$ cat src/rtl/seq_detect_ctrl.sv
// seq_detect_ctrl: run-time programmable serial pattern detection controller.
// A pattern of up to MAX_LEN bits is loaded through a cfg handshake. Each run
// counts matches over a valid/ready bit stream. A run ends on the target count,
// on abort or, in the optional build, on the watchdog.
// Optional feature macro: SEQ_DET_CTRL_TIMEOUT_EN. When it is defined, a watchdog
// ends a run after TIMEOUT_CYC accepted bits arrive without a match.
module seq_detect_ctrl #(
  parameter int MAX_LEN     = 8,
  parameter int CNT_W       = 8,
  parameter int TIMEOUT_CYC = 64
) (
  input  logic                           clk,
  input  logic                           rst_n,
  input  logic                           cfg_valid,
  output logic                           cfg_ready,
  input  logic [MAX_LEN-1:0]             cfg_pattern,
  input  logic [$clog2(MAX_LEN+1)-1:0]   cfg_len,
  input  logic                           cfg_overlap,
  input  logic [CNT_W-1:0]               cfg_target,
  input  logic                           start,
  input  logic                           abort,
  input  logic                           bit_valid,
  input  logic                           bit_data,
  output logic                           bit_ready,
  output logic                           match,
  output logic [CNT_W-1:0]               match_cnt,
  output logic                           busy,
  output logic                           done,
  output logic                           timeout
);

  localparam int LEN_W = $clog2(MAX_LEN + 1);
  localparam logic [LEN_W-1:0] MAX_LEN_L = LEN_W'(MAX_LEN);

  typedef enum logic [1:0] {
    ST_IDLE  = 2'd0,
    ST_ARMED = 2'd1,
    ST_RUN   = 2'd2,
    ST_DONE  = 2'd3
  } state_t;

  state_t             state_r;
  state_t             state_nxt_s;

  logic [MAX_LEN-1:0] pat_r;
  logic [LEN_W-1:0]   len_r;
  logic               ovl_r;
  logic [CNT_W-1:0]   tgt_r;

  logic [MAX_LEN-1:0] history_r;
  logic [LEN_W-1:0]   fill_r;
  logic [CNT_W-1:0]   cnt_r;
  logic               match_r;
  logic               done_r;

  logic               accept_s;
  logic               run_entry_s;
  logic [MAX_LEN-1:0] hist_nxt_s;
  logic [LEN_W-1:0]   fill_inc_s;
  logic [MAX_LEN-1:0] mask_s;
  logic               match_s;
  logic [CNT_W-1:0]   cnt_inc_s;
  logic               tgt_hit_s;
  logic               to_hit_s;

  // Per-bit datapath. Abort overrides acceptance. The match test includes the incoming bit.
  always_comb begin
    accept_s    = (state_r == ST_RUN) && bit_valid && !abort;
    run_entry_s = (state_r == ST_ARMED) && start && !abort;
    hist_nxt_s  = {history_r[MAX_LEN-2:0], bit_data};
    if (fill_r >= MAX_LEN_L) begin
      fill_inc_s = MAX_LEN_L;
    end else begin
      fill_inc_s = fill_r + LEN_W'(1);
    end
    mask_s = {MAX_LEN{1'b0}};
    for (int i = 0; i < MAX_LEN; i++) begin
      mask_s[i] = (LEN_W'(i) < len_r);
    end
    match_s = accept_s && (fill_inc_s >= len_r) &&
              (((hist_nxt_s ^ pat_r) & mask_s) == {MAX_LEN{1'b0}});
    if (&cnt_r) begin
      cnt_inc_s = cnt_r;
    end else begin
      cnt_inc_s = cnt_r + CNT_W'(1);
    end
    tgt_hit_s = match_s && (tgt_r != {CNT_W{1'b0}}) && (cnt_inc_s == tgt_r);
  end

`ifdef SEQ_DET_CTRL_TIMEOUT_EN
  localparam int WD_W = $clog2(TIMEOUT_CYC + 1);

  logic [WD_W-1:0] wd_r;
  logic            timeout_r;
  logic [WD_W-1:0] wd_inc_s;

  // Watchdog trip detection. A match on the same bit takes priority.
  always_comb begin
    wd_inc_s = wd_r + WD_W'(1);
    to_hit_s = accept_s && !match_s && (wd_inc_s == WD_W'(TIMEOUT_CYC));
  end

  // The watchdog counts accepted bits since run entry or the last match. Timeout is sticky.
  always_ff @(posedge clk or negedge rst_n) begin
    if (!rst_n) begin
      wd_r      <= {WD_W{1'b0}};
      timeout_r <= 1'b0;
    end else if (run_entry_s) begin
      wd_r      <= {WD_W{1'b0}};
      timeout_r <= 1'b0;
    end else if (accept_s) begin
      if (match_s || to_hit_s) begin
        wd_r <= {WD_W{1'b0}};
      end else begin
        wd_r <= wd_inc_s;
      end
      if (to_hit_s) begin
        timeout_r <= 1'b1;
      end else begin
        timeout_r <= timeout_r;
      end
    end else begin
      wd_r      <= wd_r;
      timeout_r <= timeout_r;
    end
  end

  assign timeout = timeout_r;
`else
  assign to_hit_s = 1'b0;
  assign timeout  = 1'b0;
`endif

  // State register.
  always_ff @(posedge clk or negedge rst_n) begin
    if (!rst_n) begin
      state_r <= ST_IDLE;
    end else begin
      state_r <= state_nxt_s;
    end
  end

  // Next-state logic. Abort has precedence over every other event.
  always_comb begin
    state_nxt_s = state_r;
    case (state_r)
      ST_IDLE: begin
        if (abort) begin
          state_nxt_s = ST_IDLE;
        end else if (cfg_valid) begin
          state_nxt_s = ST_ARMED;
        end else begin
          state_nxt_s = ST_IDLE;
        end
      end
      ST_ARMED: begin
        if (abort) begin
          state_nxt_s = ST_IDLE;
        end else if (start) begin
          state_nxt_s = ST_RUN;
        end else begin
          state_nxt_s = ST_ARMED;
        end
      end
      ST_RUN: begin
        if (abort) begin
          state_nxt_s = ST_IDLE;
        end else if (tgt_hit_s || to_hit_s) begin
          state_nxt_s = ST_DONE;
        end else begin
          state_nxt_s = ST_RUN;
        end
      end
      ST_DONE: begin
        if (abort) begin
          state_nxt_s = ST_IDLE;
        end else begin
          state_nxt_s = ST_ARMED;
        end
      end
      default: state_nxt_s = ST_IDLE;
    endcase
  end

  // Handshake and status outputs, decoded from the registered state.
  always_comb begin
    cfg_ready = 1'b0;
    bit_ready = 1'b0;
    busy      = 1'b0;
    case (state_r)
      ST_IDLE:  cfg_ready = 1'b1;
      ST_ARMED: cfg_ready = 1'b0;
      ST_RUN: begin
        bit_ready = 1'b1;
        busy      = 1'b1;
      end
      ST_DONE:  busy = 1'b0;
      default: begin
        cfg_ready = 1'b0;
        bit_ready = 1'b0;
        busy      = 1'b0;
      end
    endcase
  end

  // Configuration latch. Out-of-range lengths are clamped to MAX_LEN.
  always_ff @(posedge clk or negedge rst_n) begin
    if (!rst_n) begin
      pat_r <= {MAX_LEN{1'b0}};
      len_r <= MAX_LEN_L;
      ovl_r <= 1'b0;
      tgt_r <= {CNT_W{1'b0}};
    end else if ((state_r == ST_IDLE) && cfg_valid && !abort) begin
      pat_r <= cfg_pattern;
      if ((cfg_len == {LEN_W{1'b0}}) || (cfg_len > MAX_LEN_L)) begin
        len_r <= MAX_LEN_L;
      end else begin
        len_r <= cfg_len;
      end
      ovl_r <= cfg_overlap;
      tgt_r <= cfg_target;
    end else begin
      pat_r <= pat_r;
      len_r <= len_r;
      ovl_r <= ovl_r;
      tgt_r <= tgt_r;
    end
  end

  // Shift history and fill. In non-overlap mode a match empties the fill so used bits are not reused.
  always_ff @(posedge clk or negedge rst_n) begin
    if (!rst_n) begin
      history_r <= {MAX_LEN{1'b0}};
      fill_r    <= {LEN_W{1'b0}};
    end else if (run_entry_s) begin
      history_r <= {MAX_LEN{1'b0}};
      fill_r    <= {LEN_W{1'b0}};
    end else if (accept_s) begin
      history_r <= hist_nxt_s;
      if (match_s && !ovl_r) begin
        fill_r <= {LEN_W{1'b0}};
      end else begin
        fill_r <= fill_inc_s;
      end
    end else begin
      history_r <= history_r;
      fill_r    <= fill_r;
    end
  end

  // Registered match pulse, saturating match counter and end-of-run done pulse.
  always_ff @(posedge clk or negedge rst_n) begin
    if (!rst_n) begin
      match_r <= 1'b0;
      done_r  <= 1'b0;
      cnt_r   <= {CNT_W{1'b0}};
    end else begin
      match_r <= match_s;
      done_r  <= (state_r == ST_RUN) && (state_nxt_s != ST_RUN);
      if (run_entry_s) begin
        cnt_r <= {CNT_W{1'b0}};
      end else if (match_s) begin
        cnt_r <= cnt_inc_s;
      end else begin
        cnt_r <= cnt_r;
      end
    end
  end

  assign match     = match_r;
  assign done      = done_r;
  assign match_cnt = cnt_r;

endmodule

$ cat config.mk
export PLATFORM = asap7
export DESIGN_NAME = seq_detect_ctrl
export DESIGN_NICKNAME = d
export VERILOG_FILES = /design/src/rtl/seq_detect_ctrl.sv
export SDC_FILE = /design/constraint.sdc
export NUM_CORES = 1
export LEC_CHECK = 0
export BUFFER_PORTS_ARGS = -buffer_cell BUFx4_ASAP7_75t_R
export CAP_MARGIN = 20
export CORE_MARGIN = 1.5
export CORE_UTILIZATION = 38
export CORNER = BC
export CTS_BUF_LIST = BUFx16f_ASAP7_75t_R
export CTS_CLUSTER_DIAMETER = 30
export DETAILED_ROUTE_END_ITERATION = 12
export MAX_ROUTING_LAYER = M5
export PLACE_DENSITY = 0.68
export SKIP_CTS_REPAIR_TIMING = 1
export SYNTH_ARGS = -nofsm -noshare
export SYNTH_HDL_FRONTEND = slang
export SYNTH_SLANG_ARGS = --single-unit
$ cat constraint.sdc
# times in ps, capacitances in fF
create_clock -name clk -period 300 [get_ports clk]
set_clock_uncertainty 10 [all_clocks]
set_input_delay 30 -clock clk [delete_from_list [all_inputs] [get_ports clk]]
set_output_delay 30 -clock clk [all_outputs]
set_load 0.5 [all_outputs]
$ cat asap7_excerpts/config.mk
# From asap7/config.mk (excerpt)
# A value set with ?= is a default, which the design's own settings replace.
export DONT_USE_CELLS          = *x1p*_ASAP7* *xp*_ASAP7*
export DONT_USE_CELLS          += SDF* ICG*
export IO_PLACER_H             ?= M4
export IO_PLACER_V             ?= M5
export PLACE_DENSITY ?= 0.60
export MIN_ROUTING_LAYER       ?= M2
export MIN_CLK_ROUTING_LAYER   ?= M4
export MAX_ROUTING_LAYER       ?= M7
$ cat asap7_excerpts/tech.lef
# From asap7/lef/asap7_tech_1x_201209.lef (excerpt)
LAYER M2
  TYPE ROUTING ;
  DIRECTION HORIZONTAL ;
  WIDTH 0.018 ;
  PITCH 0.045 0.036 ;
END M2
LAYER M3
  TYPE ROUTING ;
  DIRECTION VERTICAL ;
  PITCH 0.036 ;
  WIDTH 0.018 ;
END M3
LAYER M4
  TYPE ROUTING ;
  DIRECTION HORIZONTAL ;
  PITCH 0.048 ;
  WIDTH 0.024 ;
END M4
LAYER M5
  TYPE ROUTING ;
  DIRECTION VERTICAL ;
  PITCH 0.048 ;
  WIDTH 0.024 ;
END M5
LAYER M6
  TYPE ROUTING ;
  DIRECTION HORIZONTAL ;
  PITCH 0.064 ;
  WIDTH 0.032 ;
END M6
LAYER M7
  TYPE ROUTING ;
  DIRECTION VERTICAL ;
  PITCH 0.064 ;
  WIDTH 0.032 ;
  TYPE ROUTING ;
  DIRECTION VERTICAL ;
END M7
# From asap7/lef/asap7sc7p5t_28_R_1x_220121a.lef (excerpt)
SITE asap7sc7p5t
  CLASS CORE ;
  SIZE 0.054 BY 0.270 ;
END asap7sc7p5t
$ cat asap7_excerpts/setRC.tcl
# From asap7/setRC.tcl (excerpt)
# kohm/um and fF/um, for estimates until the routed wires are extracted.
set_layer_rc -layer M2 -resistance 4.62311E-02 -capacitance 1.84542E-01
set_layer_rc -layer M3 -resistance 3.63251E-02 -capacitance 1.53955E-01
set_layer_rc -layer M4 -resistance 2.03083E-02 -capacitance 1.89434E-01
set_layer_rc -layer M5 -resistance 1.93005E-02 -capacitance 1.71593E-01
set_layer_rc -layer M6 -resistance 1.18619E-02 -capacitance 1.76146E-01
set_layer_rc -layer M7 -resistance 1.25311E-02 -capacitance 1.47030E-01
set_wire_rc -signal -resistance 3.23151E-02 -capacitance 1.73323E-01
set_wire_rc -clock -resistance 5.13971E-02 -capacitance 1.44549E-01
$ cat asap7_excerpts/cells.lib
/* Parts of the Liberty data used for synthesis and timing (excerpt, values as in the source). It
   holds, for a selection of cell families, the type with the most total area after synthesis (run
   1). Some cells of the worst setup path after layout (run 1) are included. Delay tables are given
   for some arcs of that path, cut to the rows and columns near its slews and loads. Where several
   tables fit an arc's edges, the slowest sets its delay; tables that set no delay on this path are
   left out. All files have the units and conditions of the first. Other cells, attributes and
   tables are omitted. */
/* asap7/lib/NLDM/asap7sc7p5t_AO_RVT_FF_nldm_211120.lib.gz */
library (asap7sc7p5t_AO_RVT_FF_nldm_211120) {
  delay_model : table_lookup;
  capacitive_load_unit (1,ff);
  leakage_power_unit : "1pW";
  time_unit : "1ps";
  voltage_unit : "1V";
  input_threshold_pct_fall : 50;
  input_threshold_pct_rise : 50;
  nom_temperature : 0;
  nom_voltage : 0.77;
  output_threshold_pct_fall : 50;
  output_threshold_pct_rise : 50;
  slew_lower_threshold_pct_fall : 10;
  slew_lower_threshold_pct_rise : 10;
  slew_upper_threshold_pct_fall : 90;
  slew_upper_threshold_pct_rise : 90;
  operating_conditions (PVT_0P77V_0C) {
    process : 1;
    temperature : 0;
    voltage : 0.77;
  }
  lu_table_template (delay_template_7x7_x1) {
    variable_1 : input_net_transition;
    variable_2 : total_output_net_capacitance;
  }
  cell (AO21x1_ASAP7_75t_R) {
    area : 0.08748;
    leakage_power () {
      value : 82.0151;
    }
    pin (Y) {
      direction : output;
      function : "(A1 * A2) + (B)";
    }
    pin (A1) {
      direction : input;
      capacitance : 0.620008;
    }
    pin (A2) {
      direction : input;
      capacitance : 0.634173;
    }
    pin (B) {
      direction : input;
      capacitance : 0.634463;
    }
  }
  cell (AOI211x1_ASAP7_75t_R) {
    area : 0.17496;
    pin (Y) {
      direction : output;
      function : "(!A1 * !B * !C) + (!A2 * !B * !C)";
      timing () {
        related_pin : "A2";
        timing_sense : negative_unate;
        timing_type : combinational;
        cell_rise (delay_template_7x7_x1) {
          index_1 ("5, 10, 20");
          index_2 ("0.72, 1.44, 2.88");
          values ( \
            "9.44511, 12.2701, 17.7861", \
            "10.3902, 13.2441, 18.8018", \
            "11.7207, 14.8588, 20.5633" \
          );
        }
      }
    }
    pin (A1) {
      direction : input;
      capacitance : 0.91577;
    }
    pin (A2) {
      direction : input;
      capacitance : 0.997;
    }
    pin (B) {
      direction : input;
      capacitance : 0.975073;
    }
    pin (C) {
      direction : input;
      capacitance : 1.05968;
    }
  }
}
/* asap7/lib/NLDM/asap7sc7p5t_OA_RVT_FF_nldm_211120.lib.gz */
library (asap7sc7p5t_OA_RVT_FF_nldm_211120) {
  lu_table_template (delay_template_7x7_x1) {
    variable_1 : input_net_transition;
    variable_2 : total_output_net_capacitance;
  }
  cell (OA21x2_ASAP7_75t_R) {
    area : 0.10206;
    pin (Y) {
      direction : output;
      function : "(A1 * B) + (A2 * B)";
      timing () {
        related_pin : "A2";
        timing_sense : positive_unate;
        timing_type : combinational;
        cell_fall (delay_template_7x7_x1) {
          index_1 ("10, 20");
          index_2 ("1.44, 2.88");
          values ( \
            "18.2879, 20.7219", \
            "21.2878, 23.7336" \
          );
        }
      }
    }
    pin (A1) {
      direction : input;
      capacitance : 0.618357;
    }
    pin (A2) {
      direction : input;
      capacitance : 0.64849;
    }
    pin (B) {
      direction : input;
      capacitance : 0.636321;
    }
  }
}
/* asap7/lib/NLDM/asap7sc7p5t_SIMPLE_RVT_FF_nldm_211120.lib.gz */
library (asap7sc7p5t_SIMPLE_RVT_FF_nldm_250407) {
  lu_table_template (delay_template_7x7) {
    variable_1 : input_net_transition;
    variable_2 : total_output_net_capacitance;
  }
  cell (NOR2x1_ASAP7_75t_R) {
    area : 0.08748;
    cell_leakage_power : 45.8729;
    leakage_power () {
      value : 45.8729;
    }
    pin (Y) {
      direction : output;
      function : "(!A * !B)";
    }
    pin (A) {
      direction : input;
      capacitance : 1.08944;
    }
    pin (B) {
      direction : input;
      capacitance : 1.10419;
    }
  }
  cell (OR3x1_ASAP7_75t_R) {
    area : 0.08748;
    cell_leakage_power : 72.8067;
    leakage_power () {
      value : 72.8067;
    }
    pin (Y) {
      direction : output;
      function : "(A) + (B) + (C)";
      timing () {
        related_pin : "C";
        timing_sense : positive_unate;
        timing_type : combinational;
        cell_fall (delay_template_7x7) {
          index_1 ("20, 40, 80");
          index_2 ("2.88, 5.76, 11.52");
          values ( \
            "29.1497, 36.5426, 50.231", \
            "31.9081, 39.4055, 53.1461", \
            "36.1276, 43.787, 57.6517" \
          );
        }
      }
    }
    pin (A) {
      direction : input;
      capacitance : 0.653695;
    }
    pin (B) {
      direction : input;
      capacitance : 0.613187;
    }
    pin (C) {
      direction : input;
      capacitance : 0.646268;
    }
  }
  cell (XNOR2x1_ASAP7_75t_R) {
    area : 0.17496;
    pin (Y) {
      direction : output;
      function : "(A * B) + (!A * !B)";
      timing () {
        related_pin : "B";
        timing_sense : positive_unate;
        timing_type : combinational;
        when : "A";
        cell_fall (delay_template_7x7) {
          index_1 ("20, 40, 80");
          index_2 ("0.72, 1.44");
          values ( \
            "17.4439, 19.1772", \
            "21.6984, 23.4853", \
            "27.6138, 29.4802" \
          );
        }
      }
    }
    pin (A) {
      direction : input;
      capacitance : 1.68122;
    }
    pin (B) {
      direction : input;
      capacitance : 1.69924;
    }
  }
  cell (XNOR2x2_ASAP7_75t_R) {
    area : 0.16038;
    cell_leakage_power : 154.365;
    leakage_power () {
      value : 154.365;
    }
    pin (Y) {
      direction : output;
      function : "(A * B) + (!A * !B)";
    }
    pin (A) {
      direction : input;
      capacitance : 1.08224;
    }
    pin (B) {
      direction : input;
      capacitance : 1.01434;
    }
  }
}
/* asap7/lib/NLDM/asap7sc7p5t_SEQ_RVT_FF_nldm_220123.lib */
library (asap7sc7p5t_SEQ_RVT_FF_nldm_220123) {
  lu_table_template (delay_template_7x7) {
    variable_1 : input_net_transition;
    variable_2 : total_output_net_capacitance;
  }
  cell (DFFASRHQNx1_ASAP7_75t_R) {
    area : 0.37908;
    leakage_power () {
      value : 190.671;
    }
    pin (QN) {
      direction : output;
      function : "IQN";
      timing () {
        related_pin : "CLK";
        timing_sense : non_unate;
        timing_type : rising_edge;
        cell_fall (delay_template_7x7) {
          index_1 ("5, 10");
          index_2 ("1.44, 2.88");
          values ( \
            "40.4407, 46.7566", \
            "41.9779, 48.2945" \
          );
        }
      }
    }
    pin (CLK) {
      direction : input;
      capacitance : 0.503152;
    }
    pin (D) {
      direction : input;
      capacitance : 0.623429;
    }
    pin (RESETN) {
      direction : input;
      capacitance : 0.802909;
    }
    pin (SETN) {
      direction : input;
      capacitance : 1.16446;
    }
    ff (IQN,IQNN) {
      clear : "!SETN";
      clocked_on : "CLK";
      next_state : "!D";
      preset : "!RESETN";
    }
  }
}
# Cells and area after synthesis (run 1), for the excerpt's cell types
# synth_cell_usage
lib_cell	count	total_area_um2
DFFASRHQNx1	44	16.680
AO21x1	28	2.449
XNOR2x2	10	1.604
NOR2x1	18	1.575
OR3x1	18	1.575
OA21x2	9	0.919
AOI211x1	1	0.175
XNOR2x1	1	0.175
types not in the excerpt (27)	151	13.822
all cells	280	38.972

# Cell delays on the worst setup path of the routed design (run 1)
# Extracted parasitics: loads include the wires, and delays are computed at the effective capacitance, not at the whole load.
# layout_path_start
kind	reg-to-reg
launch_clk_at_ps	31.9
# layout_path_arcs
lib_cell	pins	edge_in_out	wire_delay_in_ps	input_slew_ps	fanout	load_fF	arc_delay_ps	t_out_ps
DFFASRHQNx1	CLK->QN	rise->fall	0.0	9.0	2	1.75	43.0	74.9
OR4x2	D->Y	fall->fall	0.2	21.2	6	6.08	42.5	117.6
OR3x1	C->Y	fall->fall	1.3	25.5	9	8.85	44.0	162.8
XNOR2x1	B->Y	fall->fall	1.4	51.1	1	0.70	23.3	187.5
OA21x2	A2->Y	fall->fall	0.0	14.2	1	0.61	18.1	205.7
OR5x1	B->Y	fall->fall	0.1	6.0	1	0.86	28.4	234.1
OR4x1	C->Y	fall->fall	0.1	11.9	2	2.39	32.1	266.3
AOI211x1	A2->Y	fall->rise	0.2	19.6	1	1.71	15.8	282.3
# layout_path_end
arrival_time_ps	282.6
required_ps	305.9
slack_ps	23.4

==> results.ini, run 1 <==
[route]
drt-total-wl_um = 762
wl_per_cell_um = 1.73
ant_nets = 0
vias_per_cell = 6.30
dr_wl_m4_um = 54
vias = 2774
dr.pass1.iters = 4
wl_m2_um = 357
wl_m3_um = 329
drc = 0
drt-initial-drc-count = 74

[place]
hpwl_um = 595
place_congestion = 0.587
place_inst = 431
port_buffers = 40
place_ws_ps = 27.7

[synth]
synth-simple-area-share = 0.239
synth_xor_area_frac = 0.0621
synth_comb_area_leader = simple AND/OR/NAND/NOR gates
synth_compound_area_frac = 0.196
yosys_warnings = 1
async_flop_share = 1.00
synth.avg_cell_area_um2 = 0.139
synth.distinct_cells = 35
synth.cell_area_um2 = 39.0
synth_adder_area_share = 0.00337
ys_seq_area_frac = 0.428
synth_cells = 280
ys_ff_latch = 44
synth_flop_cell = DFFASRHQNx1

[sta]
max_freq_mhz = 3610
period_needed_ps = 277
worst_pin_slew_ps = 108
fin_ws_ps = 23.4
finalHoldViolations = 0
slew_headroom = 0.661
tns_ps = 0
fin_crit_sh = 0.922
setup_violations = 0
rsz0062_at_grt = false
drv_slew = 0

[cells_and_area]
drive_gt1_frac = 0.320
final_util = 0.481
antenna_cells = 0
areaGrowthSynthToFinish_pct = 24.5
fin_cells = 440
fin_nets = 393

[floorplan]
die_w_um = 13.1
core.rowCount = 37
die_area_um2 = 172
initial_core_util = 0.386
die_h_um = 13.1
ios = 42
core_area_um2 = 101

[clock_network]
clockBufferDepth = 2
tritoncts = done
clk_latency_ps = 33
cts.sinks = 44
path_clk_slew_ps = 10
htree_num_levels = 2
cts_buffers = 5
cts_root_buf = BUFx16f

[power_and_ir_drop]
p_total_mw = 0.720
vdd_drop_max_v = 0.00445
cellPowerDensity_mw_per_mm2 = 14800
p_leak_nw = 26.0

[worst_setup_path]
cp_slowest_cell = OR3x1
cp-start-kind = flop
cp_top_family = simple AND/OR/NAND/NOR gates
cpPeakStageDelay_ps = 44
worstPathCellList = OR4x2, OR3x1, XNOR2x1, OA21x2, OR5x1, OR4x1, AOI211x1
cp.arrival_ps = 283
worst-path-buf-inv = 0
worstPathRequired_ps = 306
crit_path_end_kind = flop
worstPathMaxFanout = 9
worstSetupPathType = reg -> reg

[flow_run]
drv_cap = 0

[global_routing]
grt_use_total = 0.0690
grt_first_pass_wirelength_um = 1220
globalRouteOverflowTotal = 0
grt_max_degree = 45
grt_pass1_vias = 2506

[min_path]
hold_class = in -> reg

[run_status]
status = finished, final reports clean

[cell type report]
cell class              count  area [µm²]
clock buffers               5        1.60
flip-flops and latches     44        16.7
inverters                  33        1.44
fillers                   510        52.3
well taps                  74        2.16
repair buffers             50        4.94
clock inverters             3       0.219
multi-input cells         186        19.5
tie cells                  45        1.97
[flip-flops by register name, summed over array words and instances, names as in the netlist]
register and cells:
tgt_r 8, done 1, ovl_r 1, pat_r 8, fill_r 4, len_r 4, match 1, match_cnt 8
state_r 2, history_r 7
[cell families after synthesis]
group	Yosys count
flops	44
buf+inv	48
other cells	2
simple gates	102
fa+ha+maj	1
compound gates	68
xor+xnor	15
[path summary, 6_finish.rpt]
check | from | end | slack [ps] | depth (start not counted)
hold reg to reg | history_r[4]$_DFFE_PN0P_ | history_r[5]$_DFFE_PN0P_ | 33 | 1
min in group asynchronous | rst_n | match_cnt[7]$_DFFE_PN0P_ | 6 | 2
hold / removal | cfg_pattern[2] | pat_r[2]$_DFFE_PN0P_ | 5 | 2
setup reg to reg | match_cnt[0]$_DFFE_PN0P_ | done$_DFF_PN0_ | 23 | 7
max in group asynchronous | rst_n | len_r[3]$_DFFE_PN1P_ | 215 | 2
setup / recovery | match_cnt[0]$_DFFE_PN0P_ | done$_DFF_PN0_ | 23 | 7
[synth_stat cells (2+ instances only)]
master,count,share of area
OR3x1,18,0.040
OR4x1,5,0.013
INVx1,33,0.037
AND4x1,7,0.018
AND5x1,2,0.0060
OA211x2,4,0.012
NOR2x1,18,0.040
NAND2x1,11,0.025
DFFASRHQNx1,44,0.43
OAI21x1,12,0.036
OR5x1,2,0.0060
AO21x1,28,0.063
XOR2x2,4,0.016
OA22x2,3,0.011
AND3x1,14,0.031
OR2x2,9,0.020
AND2x2,14,0.031
BUFx6f,2,0.0075
AO31x2,3,0.018
BUFx2,13,0.024
OA21x2,9,0.024
AO32x1,3,0.0090
XNOR2x2,10,0.041
[power breakdown]
group / switching [mW] / internal (mW) / total [mW]
logic: 0.0847 / 0.125 / 0.210
clock network: 0.0932 / 0.157 / 0.250
registers: 0.0462 / 0.214 / 0.260
total: 0.224 / 0.496 / 0.720
[metrics by stage]
step,hold slack (ps),area [µm²]
after floorplan,-5.79,40.9
after global placement,32.5,46.6
after detailed placement,32.6,46.6
after CTS,2.99,48.5
after global routing,2.80,48.5
final,5.15,48.5
[cells in the final DEF, fill, tap and decap left out, types with 4 or more instances in the layout]
| master | netlist | routed |
|---|---|---|
| AND2x2 | 14 | 14 |
| AND3x1 | 14 | 14 |
| AND4x1 | 7 | 7 |
| AO21x1 | 28 | 28 |
| BUFx16f | 0 | 5 |
| BUFx3 | 0 | 9 |
| BUFx4 | 0 | 40 |
| DFFASRHQNx1 | 44 | 44 |
| INVx1 | 33 | 33 |
| NAND2x1 | 11 | 11 |
| NOR2x1 | 18 | 18 |
| OA211x2 | 4 | 4 |
| OA21x2 | 9 | 9 |
| OAI21x1 | 12 | 12 |
| OR2x2 | 9 | 9 |
| OR3x1 | 18 | 18 |
| OR4x1 | 5 | 5 |
| TIEHIx1 | 1 | 44 |
| XNOR2x2 | 10 | 10 |
| XOR2x2 | 4 | 4 |
[metal layers]
metal / track usage / up-vias / part of all wire
M5: 0.0155 / 0 / 0.026
M1: - / 1074 / -
M7: - / - / 0
M3: 0.0901 / 161 / 0.43
M6: - / 0 / 0
M4: 0.0133 / 19 / 0.071
M2: 0.142 / 1520 / 0.47
(Power assumes the default switching activity.)
==> inputs of run 2 (changes only) <==
--- a/config.mk
+++ b/config.mk
@@ -10,7 +10,7 @@
 export CORE_MARGIN = 1.5
 export CORE_UTILIZATION = 38
 export CORNER = BC
-export CTS_BUF_LIST = BUFx16f_ASAP7_75t_R
+export CTS_BUF_LIST = BUFx8_ASAP7_75t_R
 export CTS_CLUSTER_DIAMETER = 30
 export DETAILED_ROUTE_END_ITERATION = 12
 export MAX_ROUTING_LAYER = M5
==> run 2 against run 1 <==
Effect of this change: the run now ends with hold timing unresolved; largest cell class unchanged; clock-buffer cell count unchanged; fmax decreased by 0.46%; global-route usage about the same; wire length grew 0.13%; cell area up 0.15%; total power fell by 12%; register-to-register slack about the same; via count rose by 1.6%; highest routed layer unchanged.
==> results.ini, run 2 (synthesized netlist as in run 1, its figures left out) <==
[place]
hpwl_um = 595  ; unchanged
place_ws_ps = 27.7  ; unchanged
port_buffers = 40  ; unchanged
place_congestion = 0.587  ; unchanged

[global_routing]
grt_max_degree = 45  ; unchanged
grt_pass1_vias = 2493  ; was 2,506
grt_use_total = 0.0686  ; was 0.0690
globalRouteOverflowTotal = 0  ; unchanged
grt_first_pass_wirelength_um = 1220  ; about the same

[min_path]
hold_class = in -> async  ; was in -> reg

[sta]
fin_ws_ps = 22.1  ; was 23.4 ps
setup_violations = 0  ; unchanged
worst_pin_slew_ps = 113  ; was 108 ps
worst_hold_slack_ps = -0.917  ; was 5.15 ps
drv_slew = 0  ; unchanged
rsz0062_at_grt = false  ; unchanged
finalHoldViolations = 4  ; was 0
tns_ps = 0  ; unchanged
slew_headroom = 0.645  ; was 0.661
max_freq_mhz = 3600  ; was 3610 MHz
fin_crit_sh = 0.926  ; was 0.922
period_needed_ps = 278  ; was 277 ps

[power_and_ir_drop]
internal-power_mw = 0.421  ; was 0.496 mW
cellPowerDensity_mw_per_mm2 = 13000  ; was 14,800 mW/mm²
p_leak_nw = 25.6  ; was 26.0 nW
vdd_drop_max_v = 0.00402  ; was 0.00445 V
p_switching_mw = 0.210  ; was 0.224 mW
power_frac_clock = 0.253  ; was 0.347
combPwrFrac = 0.337  ; was 0.292
sequentialPowerShare = 0.410  ; was 0.361
netSwitchingFraction = 0.333  ; was 0.311

[cells_and_area]
fin_nets = 404  ; was 393
final_util = 0.482  ; was 0.481
areaGrowthSynthToFinish_pct = 24.7  ; was 24.5%
antenna_cells = 0  ; unchanged
layout_common_cells = DFFASRHQNx1 (44), TIEHIx1 (44), BUFx4 (40)  ; unchanged
drive_gt1_frac = 0.340  ; was 0.320

[floorplan]
core.rowCount = 37  ; unchanged
core_area_um2 = 101  ; unchanged
die_w_um = 13.1  ; unchanged
initial_core_util = 0.386  ; unchanged
ios = 42  ; unchanged
die_h_um = 13.1  ; unchanged
die_area_um2 = 172  ; unchanged

[route]
drt-initial-drc-count = 90  ; was 74
vias_per_cell = 6.25  ; was 6.30
vias = 2817  ; was 2,774
dr_wl_m4_um = 59  ; was 54 µm
wl_m3_um = 337  ; was 329 µm
wl_m2_um = 344  ; was 357 µm
drt-total-wl_um = 763  ; was 762 µm
drc = 0  ; unchanged
ant_nets = 0  ; unchanged
dr.pass1.iters = 4  ; unchanged
wl_per_cell_um = 1.69  ; was 1.73 µm
routed.top_layer = M5  ; unchanged

[flow_run]
drv_cap = 0  ; unchanged

[worst_setup_path]
cp.arrival_ps = 290  ; was 283 ps
worstPathMaxFanout = 9  ; unchanged
worstPathRequired_ps = 312  ; was 306 ps
crit_path_end_kind = flop  ; unchanged
cp-start-kind = flop  ; unchanged
worstSetupPathType = reg -> reg  ; unchanged

[clock_network]
htree_num_levels = 2  ; unchanged
cts.sinks = 44  ; unchanged
cts_buffers = 5  ; unchanged
tritoncts = done  ; unchanged
clk_latency_ps = 38  ; was 33 ps
path_clk_slew_ps = 14  ; was 10 ps
clockBufferDepth = 2  ; unchanged
cts_root_buf = BUFx8  ; was BUFx16f

[run_status]
status = complete, but fails checks  ; was finished, final reports clean
violations = hold timing

==> run 2: cell count changes in the layout (fill, tap and decap cells not counted), sizes merged <==
cell / delta
BUF: +11
==> run 2: worst max-delay path, stage by stage (launching register included) <==
cell,delay [ps]
DFFASRHQNx1,44
OR4x2,42
OR3x1,44
XNOR2x1,23
OA21x2,18
OR5x1,29
OR4x1,32
AOI211x1,16
==> run 2: through the flow <==
stage | cell area (µm²) | hold slack (ps) | cells | total power [mW]
2_1_floorplan | 40.9 | -5.79 | 323 | 0.431
3_3_place_gp | 46.6 | 32.5 | 431 | 0.471
3_5_place_dp | 46.6 | 32.6 | 431 | 0.473
4_1_cts | 47.7 | -2.90 | 439 | 0.632
5_1_grt | 48.6 | 0.101 | 451 | 0.652
6_report | 48.6 | -0.917 | 451 | 0.632
==> run 2: final cells by class <==
| cell class | instances | area [µm²] |
|---|---|---|
| inverter | 33 | 1.44 |
| multi-input combinational | 186 | 19.5 |
| tie | 45 | 1.97 |
| clock buffer | 5 | 0.875 |
| sequential | 44 | 16.7 |
| timing repair buffer | 61 | 5.74 |
| clock inverter | 3 | 0.219 |
| fill | 519 | 52.3 |
| tap | 74 | 2.16 |
==> run 2: worst paths after layout <==
kind | start | to | slack, ps | cells after the start
worst min register to register | history_r[3]$_DFFE_PN0P_ | history_r[4]$_DFFE_PN0P_ | 32 | 1
worst max-delay path | match_cnt[0]$_DFFE_PN0P_ | done$_DFF_PN0_ | 22 | 7
min in group clk | cfg_pattern[5] | pat_r[5]$_DFFE_PN0P_ | 0.6 | 2
worst max register to register | match_cnt[0]$_DFFE_PN0P_ | done$_DFF_PN0_ | 22 | 7
max in group asynchronous | rst_n | len_r[3]$_DFFE_PN1P_ | 217 | 2
worst min-delay path | rst_n | match_cnt[6]$_DFFE_PN0P_ | -0.9 | 2
==> run 2: power groups by stage <==
stage	clock network (mW)	logic, mW	registers [mW]
2_1_floorplan	0	0.176	0.255
3_3_place_gp	0	0.209	0.262
3_5_place_dp	0	0.210	0.263
4_1_cts	0.162	0.210	0.259
5_1_grt	0.168	0.222	0.262
6_report	0.160	0.213	0.259
==> run 2: routing by layer <==
metal	vias to the layer above	track usage
M3	150	0.0892
M1	1096	-
M4	20	0.0133
M6	0	-
M7	-	-
M5	0	0.0155
M2	1551	0.142
==> inputs of run 3 (changes only) <==
--- a/config.mk
+++ b/config.mk
@@ -8,13 +8,13 @@
 export BUFFER_PORTS_ARGS = -buffer_cell BUFx4_ASAP7_75t_R
 export CAP_MARGIN = 20
 export CORE_MARGIN = 1.5
-export CORE_UTILIZATION = 38
+export CORE_UTILIZATION = 35
 export CORNER = BC
 export CTS_BUF_LIST = BUFx8_ASAP7_75t_R
 export CTS_CLUSTER_DIAMETER = 30
 export DETAILED_ROUTE_END_ITERATION = 12
 export MAX_ROUTING_LAYER = M5
-export PLACE_DENSITY = 0.68
+export PLACE_DENSITY = 0.65
 export SKIP_CTS_REPAIR_TIMING = 1
 export SYNTH_ARGS = -nofsm -noshare
 export SYNTH_HDL_FRONTEND = slang
==> run 3 against run 2 <==
Effect of this change: the run still ends with hold timing unresolved; clock-buffer cell count stayed put; largest power group unchanged; combinational power hardly changed; largest cell class unchanged; global-route usage hardly changed; setup slack better by 9.3 ps; highest routed layer unchanged.
==> results.ini, run 3 (synthesized netlist as in run 1, its figures left out) <==
[global_routing]
grt_use_total = 0.0686  ; about the same
globalRouteOverflowTotal = 0  ; unchanged
grt_first_pass_wirelength_um = 1250  ; was 1220 µm
grt_max_degree = 45  ; unchanged
grt_pass1_vias = 2592  ; was 2,493

[floorplan]
initial_core_util = 0.361  ; was 0.386
die_w_um = 13.6  ; was 13.1 µm
core_area_um2 = 108  ; was 101 µm²
core.rowCount = 38  ; was 37
die_h_um = 13.6  ; was 13.1 µm
ios = 42  ; unchanged
die_area_um2 = 184  ; was 172 µm²

[cells_and_area]
final_util = 0.449  ; was 0.482
drive_gt1_frac = 0.333  ; was 0.340
multiInputGateArea_um2 = 19.5  ; unchanged
nFillCells = 581  ; was 519
final-seq-area_um2 = 16.7  ; unchanged
fin_area_um2 = 48.5  ; was 48.6 µm²
fin_nets = 402  ; was 404
areaGrowthSynthToFinish_pct = 24.5  ; was 24.7%
layout_common_cells = DFFASRHQNx1 (44), TIEHIx1 (44), BUFx4 (40)  ; unchanged
fin_cells = 451  ; unchanged
antenna_cells = 0  ; unchanged

[place]
place_inst = 432  ; was 431
port_buffers = 40  ; unchanged
place_ws_ps = 35.6  ; was 27.7 ps
hpwl_um = 601  ; was 595 µm
place_congestion = 0.633  ; was 0.587
placed_cell_area_um2 = 46.7  ; was 46.6 µm²

[worst_setup_path]
cpPeakStageDelay_ps = 44  ; about the same
cp-start-kind = flop  ; unchanged
r2r-end = done$_DFF_PN0_  ; unchanged
worstReg2RegStart = match_cnt[0]$_DFFE_PN0P_  ; unchanged
worstPathRequired_ps = 313  ; was 312 ps
crit_path_end_kind = flop  ; unchanged
cp_top_family = simple AND/OR/NAND/NOR gates  ; unchanged
reg2reg_depth = 7  ; unchanged
cp.arrival_ps = 282  ; was 290 ps
cp_slowest_cell = OR3x1  ; was DFFASRHQNx1
r2r_slack_ps = 31  ; was 22 ps
worstSetupPathType = reg -> reg  ; unchanged
path_depth = 7  ; unchanged
worstPathCellList = OR4x2, OR3x1, XNOR2x1, OA21x2, OR5x1, OR4x1, AOI211x1  ; unchanged
worst-path-buf-inv = 0  ; unchanged
worstPathMaxFanout = 9  ; unchanged

[route]
drc = 0  ; unchanged
drt-total-wl_um = 789  ; was 763 µm
dr.pass1.iters = 3  ; was 4
vias_per_cell = 6.32  ; was 6.25
vias = 2849  ; was 2,817
drt-initial-drc-count = 86  ; was 90
ant_nets = 0  ; unchanged
wl_per_cell_um = 1.75  ; was 1.69 µm

[sta]
slew_headroom = 0.656  ; was 0.645
period_needed_ps = 269  ; was 278 ps
worst_pin_slew_ps = 110  ; was 113 ps
tns_ps = 0  ; unchanged
setup_violations = 0  ; unchanged
max_freq_mhz = 3720  ; was 3600 MHz
fin_ws_ps = 31.4  ; was 22.1 ps
drv_slew = 0  ; unchanged
worst_hold_slack_ps = -0.363  ; was -0.917 ps
finalHoldViolations = 1  ; was 4
rsz0062_at_grt = false  ; unchanged
fin_crit_sh = 0.895  ; was 0.926

[clock_network]
clk_latency_ps = 38  ; about the same
clockBufferDepth = 2  ; unchanged
htree_num_levels = 2  ; unchanged
cts.sinks = 44  ; unchanged
cts_buffers = 5  ; unchanged
path_clk_slew_ps = 14  ; about the same
tritoncts = done  ; unchanged
cts_root_buf = BUFx8  ; unchanged

[power_and_ir_drop]
p_total_mw = 0.628  ; was 0.632 mW
vdd_drop_max_v = 0.00350  ; was 0.00402 V
cellPowerDensity_mw_per_mm2 = 12900  ; was 13,000 mW/mm²
p_leak_nw = 25.5  ; was 25.6 nW

[run_status]
violations = hold timing  ; unchanged
status = complete, but fails checks  ; unchanged

[min_path]
hold_class = in -> async  ; unchanged

[flow_run]
drv_cap = 0  ; unchanged

run 3: cell types whose count changed in the layout (fill, tap and decap cells not counted), sizes merged:
cell | before | now
BUF | 66 | 64
run 3: cell type report:
class / instances / share of cell area
multi-input cells: 186 / 0.402
well taps: 76 / 0.0457
clock inverters: 3 / 0.00361
clock buffers: 5 / 0.0180
flip-flops and latches: 44 / 0.344
inverters: 33 / 0.0297
tie cells: 45 / 0.0406
repair buffers: 59 / 0.116
run 3: metal layers:
metal  track usage  vias to the layer above  routed length, µm
M5          0.0142                        0                 22
M1               -                     1093                  -
M7               -                        -                  0
M4          0.0131                       20                 60
M2           0.136                     1598                348
M6               -                        0                  0
M3          0.0951                      138                358
run 3: how the worst max path moves through the flow:
| stage | start | to | slack [ps] |
|---|---|---|---|
| final | match_cnt[0]$_DFFE_PN0P_ | done$_DFF_PN0_ | 31 |
| after global routing | match_cnt[0]$_DFFE_PN0P_ | done$_DFF_PN0_ | 25 |
| after CTS | match_cnt[0]$_DFFE_PN0P_ | done$_DFF_PN0_ | 33 |
| after detailed placement | match_cnt[2]$_DFFE_PN0P_ | done$_DFF_PN0_ | 36 |
| after global placement | match_cnt[2]$_DFFE_PN0P_ | done$_DFF_PN0_ | 37 |
| after floorplan | match_cnt[1]$_DFFE_PN0P_ | done$_DFF_PN0_ | 36 |
run 3: power breakdown:
group	leakage, nW	total, mW	internal [mW]	switching, mW
Clock	0.859	0.156	0.0792	0.0763
Sequential	4.77	0.262	0.213	0.0493
Combinational	19.9	0.210	0.127	0.0831
